### src/rtl/phase_freq_detector_if.sv
// -----------------------------------------------------------------------------
// phase_freq_detector_if
//   Result bundle produced by phase_freq_detector.
//   master : driven by the detector.
//   slave  : seen by the consumer (loop filter, monitor).
//   Signals:
//     upSig / dnSig : A leads / B leads (decoded from detector state)
//     phaseErr      : signed phase error, CNT_WIDTH bits, held between updates
//     errValid      : one-cycle pulse when phaseErr updates
//     satFlag       : qualifies errValid, magnitude was clipped
//     slipFlag      : qualifies errValid, same input edged twice (cycle slip)
//     errSig        : registered XOR of synchronized inputs (0 unless enabled)
// -----------------------------------------------------------------------------
interface phase_freq_detector_if #(
  parameter int CNT_WIDTH = 8
);
  logic                        upSig;
  logic                        dnSig;
  logic signed [CNT_WIDTH-1:0] phaseErr;
  logic                        errValid;
  logic                        satFlag;
  logic                        slipFlag;
  logic                        errSig;

  modport master (
    output upSig, dnSig, phaseErr, errValid, satFlag, slipFlag, errSig
  );

  modport slave (
    input upSig, dnSig, phaseErr, errValid, satFlag, slipFlag, errSig
  );
endinterface

### src/rtl/phase_freq_detector.sv
// -----------------------------------------------------------------------------
// phase_freq_detector
//   Three-state phase/frequency detector with a signed lead-time counter.
//   Each asynchronous input is synchronized (SYNC_STAGES flops) and then
//   rising-edge detected by one more register, so an edge is flagged
//   SYNC_STAGES+1 cycles after the pin transition. The FSM measures how many
//   cycles one input leads the other and reports the signed result.
//
//   Ports:
//     clk        : single clock, rising edge
//     rst        : synchronous active-high reset
//     inputSigA  : reference input, asynchronous to clk
//     inputSigB  : feedback (DCO) input, asynchronous to clk
//     pfd        : result bundle (phase_freq_detector_if.master)
//
//   Optional feature: define PFD_XOR_EN to drive errSig with the registered
//   XOR of the synchronized inputs (legacy XOR detector output). Without it
//   errSig is tied to 0 and no XOR logic exists.
// -----------------------------------------------------------------------------
module phase_freq_detector #(
  parameter int CNT_WIDTH   = 8,
  parameter int SYNC_STAGES = 2
) (
  input  logic                          clk,
  input  logic                          rst,
  input  logic                          inputSigA,
  input  logic                          inputSigB,
  phase_freq_detector_if.master         pfd
);

  typedef enum logic [1:0] {
    IDLE   = 2'd0,
    A_LEAD = 2'd1,
    B_LEAD = 2'd2
  } state_t;

  // Largest magnitude representable symmetrically: 2^(CNT_WIDTH-1)-1.
  localparam logic [CNT_WIDTH-1:0] CNT_MAX = {1'b0, {(CNT_WIDTH-1){1'b1}}};
  localparam logic [CNT_WIDTH-1:0] CNT_ONE = {{(CNT_WIDTH-1){1'b0}}, 1'b1};

  // ---------------------------------------------------------------------------
  // Synchronizers and edge detectors
  // ---------------------------------------------------------------------------
  logic [SYNC_STAGES-1:0] sync_a_q, sync_b_q;
  logic                   last_a_q, last_b_q;
  logic                   rise_a_q, rise_b_q;

  always_ff @(posedge clk) begin
    if (rst) begin
      sync_a_q <= '0;
      sync_b_q <= '0;
      last_a_q <= 1'b0;
      last_b_q <= 1'b0;
      rise_a_q <= 1'b0;
      rise_b_q <= 1'b0;
    end else begin
      sync_a_q <= {sync_a_q[SYNC_STAGES-2:0], inputSigA};
      sync_b_q <= {sync_b_q[SYNC_STAGES-2:0], inputSigB};
      last_a_q <= sync_a_q[SYNC_STAGES-1];
      last_b_q <= sync_b_q[SYNC_STAGES-1];
      rise_a_q <= sync_a_q[SYNC_STAGES-1] & ~last_a_q;
      rise_b_q <= sync_b_q[SYNC_STAGES-1] & ~last_b_q;
    end
  end

  // ---------------------------------------------------------------------------
  // FSM and lead counter
  // ---------------------------------------------------------------------------
  state_t                      state_q, state_d;
  logic [CNT_WIDTH-1:0]        cnt_q, cnt_d;
  logic [CNT_WIDTH-1:0]        cnt_inc;
  logic                        sat_now;
  logic signed [CNT_WIDTH-1:0] err_q, err_d;
  logic                        valid_q, valid_d;
  logic                        sat_q, sat_d;
  logic                        slip_q, slip_d;
  logic                        up_q, dn_q;

  // cnt_q holds the number of completed lead cycles; the closing cycle itself
  // is included by reporting cnt_q+1, clipped at CNT_MAX.
  assign sat_now = (cnt_q == CNT_MAX);
  assign cnt_inc = sat_now ? CNT_MAX : (cnt_q + CNT_ONE);

  always_comb begin
    state_d = state_q;
    cnt_d   = cnt_q;
    err_d   = err_q;
    valid_d = 1'b0;
    sat_d   = 1'b0;
    slip_d  = 1'b0;

    case (state_q)
      IDLE: begin
        cnt_d = '0;
        if (rise_a_q && rise_b_q) begin
          // Coincident edges: zero phase error, no lead state entered.
          valid_d = 1'b1;
          err_d   = '0;
        end else if (rise_a_q) begin
          state_d = A_LEAD;
        end else if (rise_b_q) begin
          state_d = B_LEAD;
        end
      end

      A_LEAD: begin
        cnt_d = cnt_inc;
        if (rise_a_q || rise_b_q) begin
          valid_d = 1'b1;
          err_d   = cnt_inc;
          sat_d   = sat_now;
          cnt_d   = '0;
          if (rise_a_q) begin
            // A edged again: it reopens the measurement. Without a B edge
            // in the same cycle this is a cycle slip.
            slip_d = ~rise_b_q;
          end else begin
            state_d = IDLE;
          end
        end
      end

      B_LEAD: begin
        cnt_d = cnt_inc;
        if (rise_a_q || rise_b_q) begin
          valid_d = 1'b1;
          err_d   = -cnt_inc;
          sat_d   = sat_now;
          cnt_d   = '0;
          if (rise_b_q) begin
            slip_d = ~rise_a_q;
          end else begin
            state_d = IDLE;
          end
        end
      end

      default: begin
        state_d = IDLE;
        cnt_d   = '0;
      end
    endcase
  end

  always_ff @(posedge clk) begin
    if (rst) begin
      state_q <= IDLE;
      cnt_q   <= '0;
      err_q   <= '0;
      valid_q <= 1'b0;
      sat_q   <= 1'b0;
      slip_q  <= 1'b0;
      up_q    <= 1'b0;
      dn_q    <= 1'b0;
    end else begin
      state_q <= state_d;
      cnt_q   <= cnt_d;
      err_q   <= err_d;
      valid_q <= valid_d;
      sat_q   <= sat_d;
      slip_q  <= slip_d;
      // Direction outputs are registered copies of the state so they are
      // glitch-free flop outputs that track state_q exactly.
      up_q    <= (state_d == A_LEAD);
      dn_q    <= (state_d == B_LEAD);
    end
  end

  assign pfd.upSig    = up_q;
  assign pfd.dnSig    = dn_q;
  assign pfd.phaseErr = err_q;
  assign pfd.errValid = valid_q;
  assign pfd.satFlag  = sat_q;
  assign pfd.slipFlag = slip_q;

  // ---------------------------------------------------------------------------
  // Legacy XOR detector output
  // ---------------------------------------------------------------------------
`ifdef PFD_XOR_EN
  logic err_sig_q;

  always_ff @(posedge clk) begin
    if (rst) begin
      err_sig_q <= 1'b0;
    end else begin
      err_sig_q <= sync_a_q[SYNC_STAGES-1] ^ sync_b_q[SYNC_STAGES-1];
    end
  end

  assign pfd.errSig = err_sig_q;
`else
  assign pfd.errSig = 1'b0;
`endif

endmodule

### src/flat_wrapper.sv
// flat-port wrapper written by rule: the top's interface ports become plain ports
module phase_freq_detector_flat 
#(
  parameter int CNT_WIDTH   = 8,
  parameter int SYNC_STAGES = 2
)
  (clk, rst, inputSigA, inputSigB, pfd_upSig, pfd_dnSig, pfd_phaseErr, pfd_errValid, pfd_satFlag, pfd_slipFlag, pfd_errSig);
  phase_freq_detector_if #(.CNT_WIDTH(CNT_WIDTH)) pfd_i ();
  input  logic clk;
  input  logic rst;
  input  logic inputSigA;
  input  logic inputSigB;
  output wire logic [$bits(pfd_i.upSig)-1:0] pfd_upSig;
  output wire logic [$bits(pfd_i.dnSig)-1:0] pfd_dnSig;
  output wire logic [$bits(pfd_i.phaseErr)-1:0] pfd_phaseErr;
  output wire logic [$bits(pfd_i.errValid)-1:0] pfd_errValid;
  output wire logic [$bits(pfd_i.satFlag)-1:0] pfd_satFlag;
  output wire logic [$bits(pfd_i.slipFlag)-1:0] pfd_slipFlag;
  output wire logic [$bits(pfd_i.errSig)-1:0] pfd_errSig;
  assign pfd_upSig = pfd_i.upSig;
  assign pfd_dnSig = pfd_i.dnSig;
  assign pfd_phaseErr = pfd_i.phaseErr;
  assign pfd_errValid = pfd_i.errValid;
  assign pfd_satFlag = pfd_i.satFlag;
  assign pfd_slipFlag = pfd_i.slipFlag;
  assign pfd_errSig = pfd_i.errSig;
  phase_freq_detector #(.CNT_WIDTH(CNT_WIDTH), .SYNC_STAGES(SYNC_STAGES)) u_core (.clk(clk), .rst(rst), .inputSigA(inputSigA), .inputSigB(inputSigB), .pfd(pfd_i));
endmodule
### config.mk
export PLATFORM = ihp-sg13g2
export DESIGN_NAME = phase_freq_detector_flat
export DESIGN_NICKNAME = d
export VERILOG_FILES = /design/src/rtl/phase_freq_detector_if.sv /design/src/rtl/phase_freq_detector.sv /design/src/flat_wrapper.sv
export SDC_FILE = /design/constraint.sdc
export NUM_CORES = 1
export LEC_CHECK = 0
export BUFFER_PORTS_ARGS = -buffer_cell sg13g2_buf_2
export CORE_UTILIZATION = 31
export CTS_CLUSTER_DIAMETER = 80
export DETAILED_ROUTE_END_ITERATION = 16
export HOLD_SLACK_MARGIN = 0.12
export PLACE_DENSITY = 0.56
export SYNTH_ARGS = -nofsm -noshare
export SYNTH_HDL_FRONTEND = slang
export SYNTH_SLANG_ARGS = --single-unit
### constraint.sdc
create_clock -name clk -period 1.5 [get_ports clk]
set_input_delay 0.3 -clock clk [delete_from_list [all_inputs] [get_ports clk]]
set_output_delay 0.3 -clock clk [all_outputs]
set_load 0.01 [all_outputs]
==> results of run 1 <==
## where the power goes
part           switching, mW  total [mW]  internal (mW)
Sequential           0.00556        1.07           1.06
Clock                  0.182       0.407          0.225
Combinational         0.0310      0.0502         0.0191
Total                  0.219        1.52           1.30
## synth_stat cells (all sizes together)
cell    number  area share [%]
nand2b       5             1.8
a21oi        5             1.8
tiehi        1            0.29
nand4        3             1.3
xnor2        3             1.7
a21o         4             2.0
nand3        3             1.1
and2         2            0.72
nor2b       12             4.3
nand2       10             2.9
inv          9             2.0
a221oi      10             5.8
or4          1            0.58
or2          3             1.1
nand3b       2             1.0
nor2        18             5.2
xor2         1            0.58
tielo        1            0.29
o21ai       12             4.3
buf          8             2.3
dfrbpq      29              57
nor3         4             1.7
and4         1            0.58
## sequential cells by signal, summed over array words and instances (netlist names)
name / count
u_core.rise_a_q: 1
u_core.last_b_q: 1
u_core.pfd.slipFlag: 1
u_core.pfd.errValid: 1
u_core.cnt_q: 8
u_core.rise_b_q: 1
u_core.last_a_q: 1
u_core.pfd.satFlag: 1
u_core.state_q: 1
u_core.pfd.upSig: 1
u_core.sync_a_q: 2
u_core.pfd.phaseErr: 8
u_core.sync_b_q: 2
## per-layer routing
layer / global-route usage [%] / part of all wire [%] / vias up
Metal5: 0 / 0 / -
Metal4: 0 / 4.3 / 0
Metal3: 6.01 / 44 / 26
Metal2: 9.90 / 52 / 452
Metal1: - / - / 603
## layout make-up
class                   count  area [um2]  area share, %
repair buffers             23         196           6.53
clock inverters             3        16.3          0.544
inverters                   9        49.0           1.63
flip-flops and latches     29        1420           47.4
clock buffers               9         131           4.36
multi-input cells          99         969           32.3
tie cells                  30         218           7.26
## logic make-up (layout without fill, tap and decap cells)
kind of cell    after synthesis  after routing  share of synthesized area, %
other cells                   2             30                         0.578
flops                        29             29                          56.6
xor+xnor                      4              4                          2.31
buf+inv                      17             44                          4.26
compound gates               31             31                          13.9
simple gates                 64             64                          22.3
## stage by stage
step / hold slack [ps] / cells / cell area (um2)
final: 229 / 202 / 3000
after global placement: 217 / 190 / 2850
after global routing: 212 / 202 / 3000
after detailed placement: 220 / 190 / 2850
after floorplan: 214 / 175 / 2710
after CTS: 225 / 202 / 3000
## worst register-to-register path, stage by stage, from the launching register on
cell and delay (ps):
dfrbpq_1 240, nand4_1 240, nor3_2 270, a221oi_1 150, a221oi_1 150
## cell usage in the layout (no fill, tap or decap)
cell type,netlist,layout
a21o_1,4,4
a21oi_1,5,5
a221oi_1,10,10
and2_1,2,2
and4_1,1,1
buf_1,8,7
buf_2,0,16
buf_4,0,9
dfrbpq_1,29,29
inv_1,9,12
nand2_1,10,10
nand2b_1,5,5
nand3_1,3,3
nand3b_1,2,2
nand4_1,3,3
nor2_1,18,18
nor2b_1,12,12
nor3_1,3,3
nor3_2,1,1
o21ai_1,12,12
or2_1,3,3
or4_1,1,1
tiehi,1,29
tielo,1,1
xnor2_1,3,3
xor2_1,1,1
## path summary, 6_finish.rpt
kind                                 startpoint                endpoint  slack, ps
worst min register to register  u_core.last_a_q         u_core.rise_a_q        230
worst max register to register  u_core.cnt_q[1]  u_core.pfd.phaseErr[3]        310
worst max-delay path            u_core.cnt_q[1]  u_core.pfd.phaseErr[3]        310
worst min-delay path            u_core.last_a_q         u_core.rise_a_q        230
==> run_results.csv, run 1 <==
group,metric,value,unit
routing,dr_total_vias,1081,
routing,drt_pre_antenna_iters,4,
cts,cts.path.max_buffers,2,
cts,clk_latency,220,ps
routing,wl_metal4,170,um
global_route,grt_max_degree,9,
sta,timing.slew.headroom,89.3,%
cells_and_area,nets,205,
worst_setup_path,cp_cell_sequence,"nand4_1 > nor3_2 > a221oi_1 > a221oi_1",
pwr,total_power,1.52,mW
worst_setup_path,critPathArrivalTime,1270,ps
cells_and_area,fin_util,38.6,%
flow_run,drv_cap,0,
worst_setup_path,crit_fanout,8,
sta,period_needed,1190,ps
cells_and_area,n_fill_cell,510,
sta,tightest_slew,269,ps
placed_design,place_congestion,0.468,
worst_setup_path,crit_buf_inv,0,
cts,post-cts-setup-buffers,0,
cts,cts.sink_count,29,
sta,setup_viol,0,
min_path,hp-class,"reg -> reg",
worst_setup_path,cp.depth,4,
run_status,status,"complete, no violations",
worst_setup_path,rr_worst_depth,4,
global_route,grt_pass1_wl,6370,um
sta,setup_tns,0,ps
floorplanning,die_area,15600,um2
worst_setup_path,slowest_delay,270,ps
synthesis,ys_types,24,
cts,cts-root-buf,"buf_4",
synthesis,synth_area_per_cell,17.1,um2
cts,cts_resized,0,
global_route,grt_pass1_vias,1120,
synthesis,ys_seq_area_share,56.6,%
floorplanning,fp-row-count,23,
pwr,p_per_area,508,nW/um2
sta,rsz0062_at_grt,"no",
pwr,max-vdd-ir-drop,7.40,mV
sta,worst_slack,308,ps
cells_and_area,syn_to_final_growth,19.4,%
sta,max_freq,839,MHz
cts,hold_buffers,0,
routing,wl_per_cell,19.5,um
worst_setup_path,endpoint_kind,"flop",
floorplanning,core,7760,um2
cts,tritoncts,"done",
worst_setup_path,worst_path_max_delay_cell,"nor3_2",
floorplanning,io_pins,18,
routing,metal2_length,2030,um
synthesis,synth.cell_area,2510,um2
sta,drv_fanout,0,
synthesis,synth_warnings,1,
sta,fin_crit_sh,79.5,%
placed_design,io_buffers,16,
floorplanning,die_h,125,um
min_path,hold_depth,1,
cts,clkSlewWorstSetupHoldPaths,40,ps
worst_setup_path,required,1580,ps
global_route,antenna_found_initial,0,
worst_setup_path,start_kind,"flop",
cts,htreeDepth,3,
routing,drc,0,
routing,drt_iter0_drc,64,
worst_setup_path,critPathTopFamily,"simple AND/OR/NAND/NOR gates",
worst_setup_path,path_common_cell,"a221oi_1",
cells_and_area,drive_gt1_share,12.9,%
sta,drv_slew,0,
floorplanning,start_util,32.4,%
floorplanning,die_w,125,um
cells_and_area,insertedDiodeCount,0,
pwr,leakagePower,304,nW
global_route,grt.total_usage,3.85,%
sta,clock_skew,2.86,ps
synthesis,syn_inst,147,
floorplanning,tap_cells,0,
routing,drtAntennaViolNets,0,
placed_design,hpwl,2990,um
routing,drt_wl_total,3940,um
worst_setup_path,critPathKind,"reg -> reg",
placed_design,dp_worst_setup_slack,313,ps
routing,avgViaCountPerCell,5.35,
sta,hold_viol,0,
synthesis,synth-seq-cells,29,
routing,wl_metal3,1740,um
cts,numCtsBuffers,9,
global_route,grt-ovfl-total,0,
(Power assumes the default switching activity.)
==> inputs of run 2 (changes only) <==
==> constraint.sdc (replaced) <==
create_clock -name clk -period 1.2 [get_ports clk]
set_input_delay 0.24 -clock clk [delete_from_list [all_inputs] [get_ports clk]]
set_output_delay 0.24 -clock clk [all_outputs]
set_load 0.01 [all_outputs]
==> run_results.csv, run 2 (synthesis results as in run 1) <==
group,metric,value,unit
min_path,min_to,"u_core.sync_b_q[0]",
worst_setup_path,r2r_setup_slack,90,ps
sta,setup_viol,0,
global_route,grt_pass1_wl,6700,um
worst_setup_path,cp_cell_sequence,"and4_1 > nand4_1 > o21ai_1 > buf_1 > nor2_1",
floorplanning,die_h,125,um
pwr,seqPwrFrac,69.9,%
cts,htreeDepth,3,
pwr,pwr-share-clk,26.7,%
cts,cts.path.max_buffers,2,
cts,clk_latency,220,ps
routing,avgViaCountPerCell,5.30,
pwr,total_power,1.90,mW
routing,wl_per_cell,18.8,um
worst_setup_path,endpoint_kind,"flop",
worst_setup_path,slowest_delay,240,ps
cts,hold_buffers,0,
global_route,grt-ovfl-total,0,
floorplanning,die_area,15600,um2
cells_and_area,fin_util,39.4,%
floorplanning,die_w,125,um
routing,drc,0,
global_route,grt_max_degree,9,
pwr,comb_power_share,3.4,%
floorplanning,core,7760,um2
worst_setup_path,r2r_start,"u_core.cnt_q[1]",
floorplanning,fp-row-count,23,
routing,drt_iter0_drc,62,
min_path,hold_start,"inputSigB",
sta,hold_viol,0,
flow_run,drv_cap,0,
worst_setup_path,critPathArrivalTime,1210,ps
cells_and_area,nets,213,
cts,cts-root-buf,"buf_4",
worst_setup_path,r2r_end,"u_core.cnt_q[6]",
sta,drv_fanout,0,
pwr,internal_power,1.63,mW
routing,dr_total_vias,1114,
worst_setup_path,worst_path_max_delay_cell,"dfrbpq_1",
cts,cts_resized,0,
pwr,power_switching_share,14.4,%
floorplanning,io_pins,18,
pwr,p_sw,0.273,mW
cts,numCtsBuffers,9,
worst_setup_path,rr_worst_depth,5,
sta,tightest_slew,205,ps
sta,fin_crit_sh,92.7,%
sta,whs,171,ps
placed_design,place_congestion,0.468,
routing,drt_pre_antenna_iters,4,
sta,setup_tns,0,ps
global_route,grt.total_usage,3.95,%
worst_setup_path,crit_buf_inv,1,
min_path,hp-class,"in -> reg",
pwr,max-vdd-ir-drop,4.68,mV
pwr,leakagePower,300,nW
routing,drt_wl_total,3950,um
floorplanning,start_util,32.4,%
cells_and_area,insertedDiodeCount,0,
min_path,hold_depth,2,
sta,timing.slew.headroom,91.8,%
sta,drv_slew,0,
worst_setup_path,start_kind,"flop",
cells_and_area,drive_gt1_share,12.9,%
global_route,grt_pass1_vias,1169,
sta,period_needed,1110,ps
placed_design,io_buffers,16,
worst_setup_path,critPathTopFamily,"simple AND/OR/NAND/NOR gates",
worst_setup_path,critPathKind,"reg -> reg",
sta,rsz0062_at_grt,"no",
global_route,antenna_found_initial,0,
run_status,status,"complete, no violations",
cts,clkSlewWorstSetupHoldPaths,40,ps
cts,cts.sink_count,29,
cts,tritoncts,"done",
sta,clock_skew,2.78,ps
pwr,p_per_area,623,nW/um2
worst_setup_path,crit_fanout,6,
worst_setup_path,required,1300,ps
floorplanning,tap_cells,0,
cells_and_area,final_cell_mix,"dfrbpq_1, tiehi, nor2_1",
cells_and_area,syn_to_final_growth,21.8,%
routing,drtAntennaViolNets,0,
sta,max_freq,899,MHz
placed_design,hpwl,3140,um
[run 2: cell types whose count changed in the layout (fill, tap and decap cells not counted), sizes merged]
cell and delta:
buf +8
[run 2: worst max-delay path by stage]
| stage | from | endpoint | slack, ps | cells after the start |
|---|---|---|---|---|
| 2_1_floorplan | u_core.cnt_q[1] | u_core.pfd.phaseErr[3] | 170 | 4 |
| 3_3_place_gp | u_core.cnt_q[1] | u_core.pfd.phaseErr[6] | 40 | 4 |
| 3_5_place_dp | u_core.cnt_q[1] | u_core.pfd.phaseErr[6] | 70 | 4 |
| 4_1_cts | u_core.cnt_q[1] | u_core.pfd.phaseErr[6] | 60 | 4 |
| 5_1_grt | u_core.cnt_q[1] | u_core.cnt_q[6] | 5 | 5 |
| 6_report | u_core.cnt_q[1] | u_core.cnt_q[6] | 90 | 5 |
[run 2: power groups by stage]
stage / combinational, mW / clock (mW) / sequential [mW]
floorplan: 0.0473 / 0 / 1.34
global placement: 0.0643 / 0 / 1.35
detailed placement: 0.0641 / 0 / 1.35
CTS: 0.0645 / 0.532 / 1.33
global route: 0.0745 / 0.579 / 1.33
finish: 0.0650 / 0.508 / 1.33
[run 2: metrics by stage]
| step | setup WS, ps | cells | cell area, um2 |
|---|---|---|---|
| after floorplan | 171 | 175 | 2710 |
| after global placement | 41.8 | 195 | 2890 |
| after detailed placement | 73.1 | 195 | 2890 |
| after CTS | 58.4 | 207 | 3040 |
| after global routing | 4.93 | 210 | 3060 |
| final | 87.3 | 210 | 3060 |
[run 2: layout make-up]
| cell class | instances | area (um2) |
|---|---|---|
| repair buffers | 31 | 256 |
| fillers | 513 | 4700 |
| clock inverters | 3 | 16.3 |
| multi-input cells | 99 | 969 |
| flip-flops and latches | 29 | 1420 |
| clock buffers | 9 | 131 |
| inverters | 9 | 49.0 |
| tie cells | 30 | 218 |
[run 2: timing repair]
action,CTS,global route
hold endpoints to repair,0,0
endpoints found under the setup margin,0,8
setup buffers,0,3
[run 2: routing by layer]
layer | global-route usage, % | vias up | routed length, um
Metal5 | 0 | - | 0
Metal4 | 0 | 0 | 42
Metal3 | 6.24 | 10 | 1780
Metal2 | 10.1 | 482 | 2120
Metal1 | - | 622 | -
==> inputs of run 3 (changes only) <==
--- a/config.mk
+++ b/config.mk
@@ -6,11 +6,11 @@
 export NUM_CORES = 1
 export LEC_CHECK = 0
 export BUFFER_PORTS_ARGS = -buffer_cell sg13g2_buf_2
-export CORE_UTILIZATION = 31
+export CORE_UTILIZATION = 45
 export CTS_CLUSTER_DIAMETER = 80
 export DETAILED_ROUTE_END_ITERATION = 16
 export HOLD_SLACK_MARGIN = 0.12
-export PLACE_DENSITY = 0.56
+export PLACE_DENSITY = 0.73
 export SYNTH_ARGS = -nofsm -noshare
 export SYNTH_HDL_FRONTEND = slang
 export SYNTH_SLANG_ARGS = --single-unit
==> run_results.csv, run 3 (synthesis results as in run 1) <==
group,metric,value,unit
routing,drt_pre_antenna_iters,4,
worst_setup_path,endpoint_kind,"flop",
routing,metal2_length,2040,um
routing,wl_metal3,1680,um
routing,drt_iter0_drc,111,
sta,fin_crit_sh,91.4,%
cts,htreeDepth,3,
cells_and_area,drive_gt1_share,14.5,%
pwr,comb_power_share,3.4,%
sta,setup_tns,0,ps
placed_design,place_congestion,0.509,
global_route,grt-ovfl-total,0,
floorplanning,start_util,47.0,%
cts,cts.path.max_buffers,2,
pwr,pwr-share-clk,26.7,%
worst_setup_path,crit_fanout,4,
cts,clk_latency,220,ps
cells_and_area,fin_util,56.9,%
floorplanning,tap_cells,0,
routing,wl_metal4,342,um
floorplanning,die_h,110,um
cts,hold_buffers,0,
pwr,leakagePower,156,nW
cts,tritoncts,"done",
sta,hold_viol,0,
global_route,grt_pass1_vias,1089,
sta,clock_skew,4.37,ps
routing,avgViaCountPerCell,5.67,
cts,cts-root-buf,"buf_4",
floorplanning,die_w,110,um
pwr,p_per_area,626,nW/um2
routing,drc,0,
routing,dr_total_vias,1173,
worst_setup_path,critPathKind,"reg -> reg",
pwr,internal_power,1.63,mW
cts,numCtsBuffers,9,
sta,whs,174,ps
sta,tightest_slew,226,ps
pwr,seqPwrFrac,69.9,%
global_route,grt_pass1_wl,6440,um
pwr,total_power,1.91,mW
cts,clkSlewWorstSetupHoldPaths,40,ps
floorplanning,core,5340,um2
global_route,grt.total_usage,5.03,%
sta,drv_slew,0,
routing,wl_per_cell,19.6,um
pwr,power_switching_share,14.4,%
global_route,grt_max_degree,9,
pwr,p_sw,0.274,mW
routing,drtAntennaViolNets,0,
worst_setup_path,critPathArrivalTime,1160,ps
floorplanning,die_area,12000,um2
cells_and_area,insertedDiodeCount,0,
min_path,hp-class,"in -> reg",
cells_and_area,postLayoutCellArea,3040,um2
floorplanning,fp-row-count,19,
cells_and_area,syn_to_final_growth,21.2,%
sta,drv_fanout,0,
flow_run,drv_cap,0,
global_route,antenna_found_initial,0,
sta,setup_viol,0,
sta,period_needed,1100,ps
pwr,max-vdd-ir-drop,8.84,mV
floorplanning,io_pins,18,
sta,max_freq,911,MHz
worst_setup_path,start_kind,"flop",
placed_design,dp.cells,192,
cells_and_area,nets,210,
routing,drt_wl_total,4060,um
placed_design,hpwl,3160,um
cells_and_area,final_common_cell,"tiehi",
placed_design,io_buffers,16,
placed_design,placed_cell_area,2870,um2
placed_design,dp_worst_setup_slack,39.9,ps
cts,cts.sink_count,29,
run_status,status,"complete, no violations",
sta,timing.slew.headroom,91.0,%
worst_setup_path,required,1270,ps
sta,worst_slack,103,ps
cells_and_area,final_cell_mix,"tiehi, dfrbpq_1, nor2_1",
cells_and_area,stdcell_count,207,
## run 3: cell count changes in the layout (fill, tap and decap cells not counted)
cell      previous run  this run
dfrbpq_2             0         3
dfrbpq_1            29        26
buf_1               14        11
## run 3: worst paths after layout
check | start | endpoint | slack [ps] | cells past startpoint
hold reg to reg | u_core.last_b_q | u_core.rise_b_q | 230 | 1
hold / removal | inputSigB | u_core.sync_b_q[0] | 170 | 2
setup / recovery | u_core.cnt_q[3] | u_core.pfd.phaseErr[3] | 100 | 4
setup reg to reg | u_core.cnt_q[3] | u_core.pfd.phaseErr[3] | 100 | 4
## run 3: worst max-delay path: stages (launching register included)
cell      delay [ps]
dfrbpq_1         220
nand4_1          240
nor3_2           210
a221oi_1         130
a221oi_1         160
## run 3: cell type report
type | count | area, um2
Tie cell | 30 | 218
Fill cell | 291 | 2300
Multi-Input combinational cell | 99 | 969
Timing Repair Buffer | 28 | 234
Sequential cell | 29 | 1430
Clock inverter | 3 | 16.3
Clock buffer | 9 | 131
Inverter | 9 | 49.0
## run 3: power by group through the flow
stage | Clock (mW) | Combinational, mW | Sequential (mW)
5_1_grt | 0.569 | 0.0736 | 1.33
6_report | 0.508 | 0.0646 | 1.33
3_3_place_gp | 0 | 0.0610 | 1.35
3_5_place_dp | 0 | 0.0625 | 1.35
2_1_floorplan | 0 | 0.0473 | 1.34
4_1_cts | 0.522 | 0.0628 | 1.33
## run 3: repair_timing
| item | CTS | global route |
|---|---|---|
| setup buffers | 0 | 3 |
| setup endpoints to repair | 0 | 3 |
| gates resized for setup | 0 | 3 |
## run 3: per-layer routing
metal / track usage (%) / share of wire, % / vias to the layer above
Metal5: 0 / 0.025 / -
Metal3: 7.34 / 41 / 66
Metal2: 13.3 / 50 / 491
Metal4: 0.320 / 8.4 / 2
Metal1: - / - / 614
